===== config.mk =====
export PLATFORM = ihp-sg13g2
export DESIGN_NAME = full_adder_4bit_bh
export DESIGN_NICKNAME = d
export VERILOG_FILES = /design/src/rtl/full_adder_pkg.sv /design/src/rtl/full_adder_1bit.sv /design/src/rtl/full_adder_4bit_bh.sv
export SDC_FILE = /design/constraint.sdc
export NUM_CORES = 1
export LEC_CHECK = 0
export BUFFER_PORTS_ARGS = -buffer_cell sg13g2_buf_2
export CAP_MARGIN = 30
export CORE_AREA = 18 18 81 84
export CTS_BUF_LIST = sg13g2_buf_8
export CTS_CLUSTER_DIAMETER = 50
export DETAILED_ROUTE_END_ITERATION = 10
export DIE_AREA = 0 0 99 102
export PLACE_DENSITY_LB_ADDON = 0.12
export SKIP_LAST_GASP = 1
export SLEW_MARGIN = 20
export SYNTH_ARGS = -nofsm -noshare
export SYNTH_HDL_FRONTEND = slang
export SYNTH_HIERARCHICAL = 1
export SYNTH_SLANG_ARGS = --single-unit
export TNS_END_PERCENT = 30

===== constraint.sdc =====
create_clock -name clk -period 1.7 [get_ports clk]
set_input_delay 0.17 -clock clk [delete_from_list [all_inputs] [get_ports clk]]
set_output_delay 0.17 -clock clk [all_outputs]
set_load 0.01 [all_outputs]

===== src/rtl/full_adder_pkg.sv =====
// Shared constants and types for the registered ripple adder.
// Optional overflow output is enabled by FA4_OVF_EN.
package full_adder_pkg;

  localparam int FA_WIDTH_DEFAULT = 4;

  typedef logic [FA_WIDTH_DEFAULT:0] fa_sum_t;

endpackage


===== src/rtl/full_adder_1bit.sv =====
// One ripple-chain cell: sum and majority carry.
// Purely combinational; registered by the parent.
module full_adder_1bit
  import full_adder_pkg::*;
(
  input  logic i_x,
  input  logic i_y,
  input  logic i_ci,
  output logic o_sum,
  output logic o_co
);

  assign o_sum = i_x ^ i_y ^ i_ci;
  assign o_co  = (i_x & i_y) | (i_x & i_ci) | (i_y & i_ci);

endmodule


===== src/rtl/full_adder_4bit_bh.sv =====
// Registered WIDTH-bit ripple adder with carry, valid flag.
// Define FA4_OVF_EN to add the registered signed-overflow port ovf.
module full_adder_4bit_bh
  import full_adder_pkg::*;
#(
  parameter int WIDTH = FA_WIDTH_DEFAULT
) (
  input  logic             clk,
  input  logic             rst_n,
  input  logic             en,
  input  logic [WIDTH-1:0] a,
  input  logic [WIDTH-1:0] b,
  input  logic             cin,
  output logic [WIDTH-1:0] s,
  output logic             c,
  output logic             valid
`ifdef FA4_OVF_EN
  ,
  output logic             ovf
`endif
);

  logic [WIDTH:0]   w_carry;
  logic [WIDTH-1:0] w_sum;
  logic [WIDTH-1:0] r_s;
  logic             r_c;
  logic             r_valid;

  assign w_carry[0] = cin;

  for (genvar i = 0; i < WIDTH; i++) begin : g_cell
    full_adder_1bit u_fa (
      .i_x   (a[i]),
      .i_y   (b[i]),
      .i_ci  (w_carry[i]),
      .o_sum (w_sum[i]),
      .o_co  (w_carry[i+1])
    );
  end

  // Capture sum/carry on enable; hold otherwise; valid tracks en.
  always_ff @(posedge clk) begin
    if (!rst_n) begin
      r_s     <= '0;
      r_c     <= 1'b0;
      r_valid <= 1'b0;
    end else begin
      r_valid <= en;
      if (en) begin
        r_s <= w_sum;
        r_c <= w_carry[WIDTH];
      end
    end
  end

  assign s     = r_s;
  assign c     = r_c;
  assign valid = r_valid;

`ifdef FA4_OVF_EN
  logic r_ovf;

  // Signed overflow: carry into MSB cell differs from carry out.
  always_ff @(posedge clk) begin
    if (!rst_n)
      r_ovf <= 1'b0;
    else if (en)
      r_ovf <= w_carry[WIDTH-1] ^ w_carry[WIDTH];
  end

  assign ovf = r_ovf;
`endif

endmodule


======== Word-level counts from Yosys, hierarchy flattened ========
Index checks and enable logic that the tools add are counted.
word-level totals
  input bits .............................. 12
  flip-flop bits (word level) ............. 6
  word-level logic and storage cells ...... 31
  output and inout bits ................... 6
operators by class
  bitwise gates (word level) .............. 28
operators with widths
  operator       count
  $and A1 B1 Y1  12
  $or A1 B1 Y1   8
  $xor A1 B1 Y1  8

======== Longest topological paths before layout ========
Gate-level depths: netlist (run 1).
  depth after elaboration ................. 12
  gate-level depth with buffers ........... 10
  gate-level depth less buffers ........... 10

======== By module ========
The synthesis (run 1) kept the hierarchy.
modules (own cells, without submodules)
  module              area each (um^2)  times used  cells each  seq. area each (um^2)
  full_adder_4bit_bh  446.3             1           18          293.9
  full_adder_1bit     52.6              4           5           0.0

======== Least setup slack after synthesis (run 1) ========
No wires, ideal clock.
  kind .................................... input to register
  start point ............................. input b[0]
  end point ............................... register r_s[3], in the netlist s[3]
  setup time .............................. 0.116 ns
  slack ................................... 0.479 ns
  stages on the path ...................... 10
  buffers on the path ..................... 0
  required time ........................... 1.584 ns
  arrival ................................. 1.105 ns
  path through ............................ a21oi_1 -> nor2_1 -> a21oi_1 -> nor2_1 -> a21oi_1 -> nor2_1 -> xnor2_1 -> xnor2_1 -> mux2_1 -> and2_1
on the way
  longest elaborated chain between the ends .. 10
  elaborated cells on any way between the ends .. 13
  classes of those cells .................. bitwise (13)
ends and longest elaborated chain
  item                    line                      RTL
  start: declaration      full_adder_4bit_bh.sv:12  input logic [WIDTH-1:0] b,
  $and A1 B1 Y1           full_adder_1bit.sv:14     assign o_co = (i_x & i_y) | (i_x & i_ci) | (i_y & i_ci);
  $or A1 B1 Y1            full_adder_1bit.sv:14
  $or A1 B1 Y1 *          full_adder_1bit.sv:14
  net w_carry[1]          full_adder_4bit_bh.sv:23  logic [WIDTH:0] w_carry;
  $and A1 B1 Y1           full_adder_1bit.sv:14
  $or A1 B1 Y1            full_adder_1bit.sv:14
  $or A1 B1 Y1 *          full_adder_1bit.sv:14
  net w_carry[2]          full_adder_4bit_bh.sv:23
  $and A1 B1 Y1           full_adder_1bit.sv:14
  $or A1 B1 Y1            full_adder_1bit.sv:14
  $or A1 B1 Y1 *          full_adder_1bit.sv:14
  net w_carry[3]          full_adder_4bit_bh.sv:23
  $xor A1 B1 Y1 *         full_adder_1bit.sv:13     assign o_sum = i_x ^ i_y ^ i_ci;
  net w_sum[3]            full_adder_4bit_bh.sv:24  logic [WIDTH-1:0] w_sum;
  end signal: assignment  full_adder_4bit_bh.sv:50  r_s <= w_sum;
  end: declaration        full_adder_4bit_bh.sv:25  logic [WIDTH-1:0] r_s;
Mark *: on every way through the listed nets, which the timed path passes. The rest lies on a longest branch.
A chain may end at the register's enable or synchronous reset.

======== Final worst setup path (run 1) ========
Ends and elaborated chain as after synthesis.

==> summary.txt, run 1 <==
Hold Buf Count CTS -> 0
slowest library cell on the worst path -> nor2_1
first drt pass iteration count -> 4
Final Setup Violations -> 0
fin crit period -> 1.30 ns
Startpoint Class -> input port
status -> finished, final reports clean
Area growth, synth to finish -> 39.8%
Total Neg Setup Slack -> 0 ns
hold_ws -> 0.248 ns
hold crit path type -> in -> reg
fraction of layout cells with a size suffix above 1 -> 31.7%
maximum vdd drop -> 661 uV
Mapped Area -> 657 um^2
mean area per synthesized cell -> 17.3 um^2
critical path class -> in -> reg
n_taps -> 0
post-synth top area cell -> dfrbpq_1
top post-synthesis cells by count -> nor2_1, xnor2_1, and2_1, dfrbpq_1, mux2_1
post-synth top area share -> 44.8%
Slew Limit Fails -> 0
DRC viols -> 0
CP startpoint -> b[0]
synthesized instance count -> 38
unrepaired setup endpoints after global routing -> no
max cap viols -> 0
Metal3 global-route usage -> 2.64%
most common flop cell mapped by yosys -> dfrbpq_1
max-fanout violation count -> 0
CP max FO -> 3
Final Net Count -> 77
Netlist cell types -> 7
H-tree depth -> 1
largest buffer count on any clock path -> 2
via count -> 278
CTS Buf Count -> 3
Max stage delay on crit path -> 0.14 ns
Clk Latency, worst-skew pair -> 0.12 ns
Least-Margin Pin Slew -> 0.144 ns
HP Start -> rst_n
core area -> 4010 um^2
CP required -> 1.70 ns
GRT Metal4 Usage -> 0%
die area -> 10100 um^2
wire per inst -> 20.4 um
arrival time at the worst endpoint -> 1.30 ns
Top Usage Layer GRT -> Metal2
postcts setup bufs -> 0
#FFs+latches synth -> 6
Initial Util -> 16.4%
DRT iter0 DRCs -> 5
Fmax -> 771 MHz
Top delay family on crit path -> simple AND/OR/NAND/NOR gates
Remaining Overflow, GRT -> 0
critical path capture point type -> flip-flop
register area share after synthesis -> 44.8%
yosys warns -> 7
CTS tree -> built
leakage -> 196 nW
CP Buf/Inv Count -> 1
worst path cell trace -> buf_2 -> a21oi_1 -> nor2_1 -> a21oi_1 -> nor2_1 -> a21oi_1 -> nor2_1 -> xnor2_1 -> xnor2_1 -> mux2_1 -> and2_1
Rows -> 17
PortBufs -> 17
final WL -> 1290 um
Clock Skews -> 0 ns
post-route ant nets -> 0
Worst-path clk slew -> 0.02 ns
vias in the first global route -> 321
Ports -> 18
chip width -> 99 um
power per cell area -> 487 nW/um^2
GP Congestion -> 0.489
first-pass GRT wire length -> 1990 um
top cells by area, synth -> dfrbpq_1, xnor2_1, mux2_1
GR Util Metal2 -> 5.59%
r2r startpoint -> s[2]
ant diodes -> 0
Die H -> 102 um
antenna violations before repair -> 0
CTS Root Cell -> buf_8
Rel. slew slack -> 94.3%
GRT Overall Usage -> 1.98%
DR vias/cell -> 4.41
Tcrit/Tclk final -> 76.3%
fillcell total -> 296
# resized after CTS -> 0
largest net degree at the start of global routing -> 7
final hold vios -> 0
clock net sink count -> 6
flip-flops by register name, summed over array words and instances, names as in the netlist:
register,cells
valid,1
c,1
s,4
layout by cell type, fill, tap and decap left out:
| cell type | instances |
|---|---|
| xnor2_1 | 8 |
| buf_2 | 17 |
| and2_1 | 6 |
| dfrbpq_1 | 6 |
| tiehi | 6 |
| nor2_1 | 8 |
| mux2_1 | 5 |
| buf_8 | 3 |
| a21oi_1 | 4 |
through the flow:
step	worst slack, ns	utilization, %	instance area (um^2)	total power [mW]	std cells
floorplan	0.479	-	693	0.251	43
global placement	0.291	21.1	847	0.279	60
CTS	0.394	22.9	918	0.454	63
global route	0.264	22.9	918	0.469	63
finish	0.402	22.9	918	0.447	63
detailed placement	0.274	21.1	847	0.280	60
where the power goes:
group	total [mW]	internal [mW]	switching, mW
Sequential	0.210	0.207	0.00345
Combinational	0.0663	0.0378	0.0285
Clock	0.171	0.129	0.0415
Total	0.447	0.374	0.0734
area by class of cell:
| cell class | count | area, um^2 | share of cell area, % |
|---|---|---|---|
| sequential | 6 | 294 | 32.0 |
| timing repair buffer | 17 | 154 | 16.8 |
| clock buffer | 3 | 70.8 | 7.71 |
| multi-input combinational | 31 | 356 | 38.7 |
| tie | 6 | 43.5 | 4.74 |
worst paths after layout:
check        depth (start not counted)    to  slack, ns
max                                 11  s[3]       0.40
min                                  2  s[3]       0.25
min reg2reg                          2  s[1]       0.38
max reg2reg                          2  s[2]       1.22
per-layer routing:
metal	routed length (um)	vias up
Metal4	0	0
Metal3	480	0
Metal5	0	-
Metal2	805	105
Metal1	-	173
cells by family after synthesis:
group           count (synthesis)  share of synthesized area [%]
simple gates                   14                           17.1
compound gates                  4                           5.52
other cells                     1                           1.10
flops                           6                           44.8
mux                             5                           13.8
xor+xnor                        8                           17.7
Power figures use the tool's default switching activity.
==> run 2, diff against run 1 <==
ABC_AREA = 1   (was default)
clock period = 1.15 ns   (was 1.7 ns; I/O delays follow)
==> summary.txt, run 2 <==
max cap viols -> 0 (unchanged)
Ports -> 18 (unchanged)
cell with the most instances after synthesis -> nand2_1
Die H -> 102 um (unchanged)
r2r startpoint -> s[2] (unchanged)
power per cell area -> 542 nW/um^2 (was 487 nW/um^2)
critical path class -> in -> reg (unchanged)
Slew Limit Fails -> 0 (unchanged)
GP Congestion -> 0.490 (was 0.489)
FF-to-FF path depth -> 3 (was 2)
critical path capture point type -> flip-flop (unchanged)
CTS Root Cell -> buf_8 (unchanged)
Hold Path Depth -> 3 (was 2)
most common flop cell mapped by yosys -> dfrbpq_1 (unchanged)
n_taps -> 0 (unchanged)
Mapped Area -> 831 um^2 (was 657 um^2)
maximum vdd drop -> 776 uV (was 661 uV)
max-fanout violation count -> 0 (unchanged)
hold_ws -> 0.184 ns (was 0.248 ns)
placed cell count -> 98 (was 60)
Worst-path clk slew -> 0.02 ns (about the same)
CP required -> 1.15 ns (was 1.70 ns)
Clock Skews -> 0 ns (unchanged)
first-pass GRT wire length -> 2560 um (was 1990 um)
via count -> 460 (was 278)
ant diodes -> 0 (unchanged)
leakage -> 174 nW (was 196 nW)
post-synth top area share -> 35.4% (was 44.8%)
Rel. slew slack -> 95.2% (was 94.3%)
Least-Margin Pin Slew -> 0.120 ns (was 0.144 ns)
die area -> 10100 um^2 (unchanged)
top cells by area, synth -> dfrbpq_1, nand2_1, nor2b_2 (was dfrbpq_1, xnor2_1, mux2_1)
Hold Buf Count CTS -> 0 (unchanged)
#FFs+latches synth -> 6 (unchanged)
HP Start -> rst_n (unchanged)
arrival time at the worst endpoint -> 1.15 ns (was 1.30 ns)
DR vias/cell -> 4.18 (was 4.41)
Area growth, synth to finish -> 56.1% (was 39.8%)
vias in the first global route -> 510 (was 321)
Fmax -> 874 MHz
chip width -> 99 um (unchanged)
final WL -> 1590 um (was 1290 um)
hold worst-path end -> c (was s[3])
post-synth top area cell -> dfrbpq_1 (unchanged)
antenna violations before repair -> 0 (unchanged)
fraction of layout cells with a size suffix above 1 -> 35.5% (was 31.7%)
Rows -> 17 (unchanged)
r2r setup slk -> 0.70 ns (was 1.22 ns)
register area share after synthesis -> 35.4% (was 44.8%)
post-route ant nets -> 0 (unchanged)
first drt pass iteration count -> 2 (was 4)
CTS tree -> built (unchanged)
most frequent cells in the layout -> nand2_1, buf_1, buf_2, inv_1, nand2_2 (was buf_2, nor2_1, xnor2_1)
DP Wirelength -> 1240 um
wire per inst -> 14.4 um (was 20.4 um)
wl on Metal2 -> 852 um (was 805 um)
synthesized instance count -> 68 (was 38)
Metal4 wire length -> 4 um (was 0 um)
Remaining Overflow, GRT -> 0 (unchanged)
H-tree depth -> 1 (unchanged)
final hold vios -> 0 (unchanged)
Initial Util -> 20.7% (was 16.4%)
mean area per synthesized cell -> 12.2 um^2 (was 17.3 um^2)
top post-synthesis cells by count -> nand2_1, inv_1, dfrbpq_1 (was nor2_1, xnor2_1, and2_1, dfrbpq_1, mux2_1)
Clk Latency, worst-skew pair -> 0.12 ns (about the same)
hold crit path type -> in -> reg (unchanged)
DRC viols -> 0 (unchanged)
status -> finished, final reports clean (unchanged)
Startpoint Class -> input port (unchanged)
max FFs per register -> 4 (unchanged)
CP max FO -> 3 (unchanged)
clock net sink count -> 6 (unchanged)
Top Metal Used -> Metal4 (was Metal3)
unrepaired setup endpoints after global routing -> yes (was no)
Metal3 routed WL -> 731 um (was 480 um)
fin crit period -> 1.14 ns
final std cells w/o fill -> 110 (was 63)
GRT Overall Usage -> 2.37% (was 1.98%)
largest net degree at the start of global routing -> 8 (was 7)
Final Setup Violations -> 0 (unchanged)
CTS Buf Count -> 3 (unchanged)
PortBufs -> 17 (unchanged)
Netlist cell types -> 11 (was 7)
DRT iter0 DRCs -> 23 (was 5)
yosys warns -> 7 (unchanged)
core area -> 4010 um^2 (unchanged)
FF-to-FF End -> s[2] (unchanged)
Tcrit/Tclk final -> 99.5%
Final Net Count -> 124 (was 77)
largest buffer count on any clock path -> 2 (unchanged)
commonest non-fill, non-tap cell in the layout -> nand2_1 (was buf_2)
==> run 2: cell count changes after synthesis <==
| cell | before | now |
|---|---|---|
| nor2_1 | 8 | 0 |
| xnor2_1 | 8 | 4 |
| nor2b_2 | 0 | 5 |
| inv_1 | 0 | 11 |
| nand2_1 | 0 | 23 |
| and2_1 | 6 | 0 |
| mux2_1 | 5 | 0 |
| nand2_2 | 0 | 5 |
| or2_1 | 0 | 4 |
| inv_8 | 0 | 1 |
| nor2b_1 | 0 | 4 |
==> run 2: worst max-delay path, cell delays in order <==
cell	delay [ns]
buf_16	0.05
or2_1	0.07
nor2b_2	0.12
or2_1	0.09
nor2b_2	0.11
or2_1	0.09
nor2b_2	0.13
xnor2_1	0.11
nand2_1	0.07
nand2_1	0.04
inv_1	0.04
nand2_2	0.03
nand2_2	0.05
nor2b_2	0.04
==> run 2: final cells by class <==
cell class                 instances  area (um^2)
timing repair buffer              34          328
sequential                         6          294
multi-input combinational         49          483
fill                             292         2710
clock buffer                       3         70.8
inverter                          12         78.0
tie                                6         43.5
==> run 2: cell families after synthesis <==
family	synth area share, %
compound gates	4.37
xor+xnor	6.99
buf+inv	9.39
flops	35.4
other cells	0.873
simple gates	43.0
==> run 2: what timing repair did <==
item,CTS,global route
gates cloned,0,0
setup endpoints to repair,2,3
pin swaps,6,4
gates resized for setup,8,0
setup buffers,4,5
==> run 2: power breakdown <==
group	internal [mW]	total [mW]	switching, mW
Clock	0.191	0.254	0.0632
Combinational	0.0804	0.144	0.0638
Sequential	0.300	0.304	0.00369
Total	0.572	0.703	0.131
==> run 2: through the flow <==
| step | total power, mW | util, % | instance area, um^2 | setup slack, ns | setup TNS (ns) |
|---|---|---|---|---|---|
| 2_1_floorplan | 0.382 | - | 878 | 0.00191 | 0 |
| 3_3_place_gp | 0.429 | 27.2 | 1090 | -0.130 | -0.254 |
| 3_5_place_dp | 0.429 | 27.2 | 1090 | -0.139 | -0.274 |
| 4_1_cts | 0.704 | 31.4 | 1260 | -0.00692 | -0.0112 |
| 5_1_grt | 0.740 | 32.4 | 1300 | -0.101 | -0.349 |
| 6_report | 0.703 | 32.4 | 1300 | 0.00589 | 0 |
==> run 2: routing by layer <==
metal / track usage [%] / vias up
Metal1: - / 282
Metal5: 0 / -
Metal4: 0 / 0
Metal2: 5.50 / 176
Metal3: 4.09 / 2
==> run 2: worst max path at each step <==
stage                     from   end  slack, ns  depth (start not counted)
after floorplan           a[0]  s[3]      0.002                         13
after global placement    a[0]  s[3]      -0.13                         14
after detailed placement  a[0]  s[3]      -0.14                         14
after CTS                  cin  s[3]     -0.007                         14
after global routing       cin  s[3]      -0.10                         14
final                      cin  s[3]      0.006                         14
==> run 3, diff against run 2 <==
MAX_ROUTING_LAYER = Metal4   (was default)
==> summary.txt, run 3 (same netlist as run 2, synthesis figures left out) <==
Tcrit/Tclk final -> 99.6% (was 99.5%)
Initial Util -> 20.7% (unchanged)
DP Wirelength -> 1240 um (unchanged)
Fmax -> 873 MHz (was 874 MHz)
PortBufs -> 17 (unchanged)
Total Power -> 0.704 mW (was 0.703 mW)
leakage -> 174 nW (unchanged)
CTS Buf Count -> 3 (unchanged)
antenna violations before repair -> 0 (unchanged)
vias in the first global route -> 514 (was 510)
hold crit path type -> in -> reg (unchanged)
core area -> 4010 um^2 (unchanged)
Least-Margin Pin Slew -> 0.120 ns (about the same)
Sw Pwr -> 0.132 mW (was 0.131 mW)
FF-to-FF path depth -> 3 (unchanged)
first drt pass iteration count -> 2 (unchanged)
Remaining Overflow, GRT -> 0 (unchanged)
Hold Path Depth -> 3 (unchanged)
FF-to-FF End -> s[2] (unchanged)
combinational power share -> 20.5% (about the same)
critical path class -> in -> reg (unchanged)
arrival time at the worst endpoint -> 1.15 ns (about the same)
most frequent cells in the layout -> nand2_1, buf_1, buf_2, inv_1, nand2_2 (unchanged)
Final Setup Violations -> 0 (unchanged)
fin crit period -> 1.15 ns (was 1.14 ns)
largest buffer count on any clock path -> 2 (unchanged)
DRT iter0 DRCs -> 22 (was 23)
unrepaired setup endpoints after global routing -> yes (unchanged)
Multi-input gate area -> 483 um^2 (unchanged)
largest net degree at the start of global routing -> 8 (unchanged)
maximum vdd drop -> 779 uV (was 776 uV)
r2r setup slk -> 0.70 ns (about the same)
DRC viols -> 0 (unchanged)
die area -> 10100 um^2 (unchanged)
max-fanout violation count -> 0 (unchanged)
first-pass GRT wire length -> 2560 um (about the same)
HP Start -> rst_n (unchanged)
Power Internal -> 0.572 mW (about the same)
clock net sink count -> 6 (unchanged)
Clk pwr share -> 36.3% (was 36.2%)
Area growth, synth to finish -> 56.1% (unchanged)
DR vias/cell -> 4.18 (unchanged)
Total Neg Setup Slack -> 0 ns (unchanged)
Ports -> 18 (unchanged)
CP max FO -> 3 (unchanged)
commonest non-fill, non-tap cell in the layout -> nand2_1 (unchanged)
hold worst-path end -> c (unchanged)
power per cell area -> 542 nW/um^2 (about the same)
Clock Skews -> 0 ns (unchanged)
Sequential Area -> 294 um^2 (unchanged)
final WL -> 1580 um (was 1590 um)
Hold Buf Count CTS -> 0 (unchanged)
ant diodes -> 0 (unchanged)
critical path capture point type -> flip-flop (unchanged)
chip width -> 99 um (unchanged)
Rows -> 17 (unchanged)
sequential share of power -> 43.2% (was 43.3%)
Clk Latency, worst-skew pair -> 0.12 ns (about the same)
H-tree depth -> 1 (unchanged)
fraction of layout cells with a size suffix above 1 -> 35.5% (unchanged)
final core occ -> 32.4% (unchanged)
final hold vios -> 0 (unchanged)
fillcell total -> 292 (unchanged)
CTS Root Cell -> buf_8 (unchanged)
CTS tree -> built (unchanged)
wire per inst -> 14.4 um (about the same)
Startpoint Class -> input port (unchanged)
Rel. slew slack -> 95.2% (about the same)
max FFs per register -> 4 (unchanged)
post-route ant nets -> 0 (unchanged)
n_taps -> 0 (unchanged)
Die H -> 102 um (unchanged)
CP required -> 1.15 ns (about the same)
Final Worst Setup Slack -> 0.00457 ns (was 0.00589 ns)
max cap viols -> 0 (unchanged)
r2r startpoint -> s[2] (unchanged)
GP Congestion -> 0.606 (was 0.490)
Switching Fraction -> 18.7% (was 18.6%)
Slew Limit Fails -> 0 (unchanged)
GRT Overall Usage -> 3.27% (was 2.37%)
Worst-path clk slew -> 0.02 ns (about the same)
Final Net Count -> 124 (unchanged)
status -> finished, final reports clean (unchanged)
via count -> 460 (unchanged)
Post-Place Worst Slack -> -0.139 ns (unchanged)
[run 3: power groups by stage]
stage          registers, mW  logic (mW)  clock network [mW]
2_1_floorplan          0.309      0.0727                   0
3_3_place_gp           0.306       0.123                   0
3_5_place_dp           0.306       0.123                   0
4_1_cts                0.304       0.140               0.260
5_1_grt                0.306       0.164               0.270
6_report               0.304       0.144               0.255
[run 3: worst max path at each step]
stage,start,end,slack [ns],cells past startpoint
CTS,cin,s[3],-0.007,14
global placement,a[0],s[3],-0.13,14
finish,cin,s[3],0.005,14
detailed placement,a[0],s[3],-0.14,14
floorplan,a[0],s[3],0.002,13
global route,cin,s[3],-0.10,14
[run 3: worst max-delay path, stage by stage]
cell and delay, ns:
buf_16 0.05, or2_1 0.07, nor2b_2 0.12, or2_1 0.09
nor2b_2 0.11, or2_1 0.09, nor2b_2 0.13, xnor2_1 0.11
nand2_1 0.07, nand2_1 0.04, inv_1 0.04, nand2_2 0.03
nand2_2 0.05, nor2b_2 0.04
[run 3: routing by layer]
| metal | routed length, um | vias up | track usage, % | part of all wire, % |
|---|---|---|---|---|
| Metal1 | - | 281 | - | - |
| Metal2 | 842 | 179 | 5.50 | 53 |
| Metal3 | 740 | 0 | 4.09 | 47 |
| Metal4 | 0 | 0 | 0 | 0 |
| Metal5 | 0 | - | - | 0 |
[run 3: repair_timing]
item | 4_1_cts | 5_1_grt
pin swaps | 6 | 4
setup endpoints to repair | 2 | 3
setup buffers | 4 | 5
gates resized for setup | 8 | 0
[run 3: cell type report]
| type | count | share of cell area [%] |
|---|---|---|
| repair buffers | 34 | 25.3 |
| inverters | 12 | 6.01 |
| tie cells | 6 | 3.36 |
| clock buffers | 3 | 5.45 |
| flip-flops and latches | 6 | 22.7 |
| multi-input cells | 49 | 37.2 |
[run 3: metrics by stage]
| step | instance area [um^2] | cells | hold slack (ns) |
|---|---|---|---|
| after floorplan | 878 | 73 | 0.194 |
| after global placement | 1090 | 98 | 0.316 |
| after detailed placement | 1090 | 98 | 0.313 |
| after CTS | 1260 | 105 | 0.185 |
| after global routing | 1300 | 110 | 0.190 |
| final | 1300 | 110 | 0.184 |
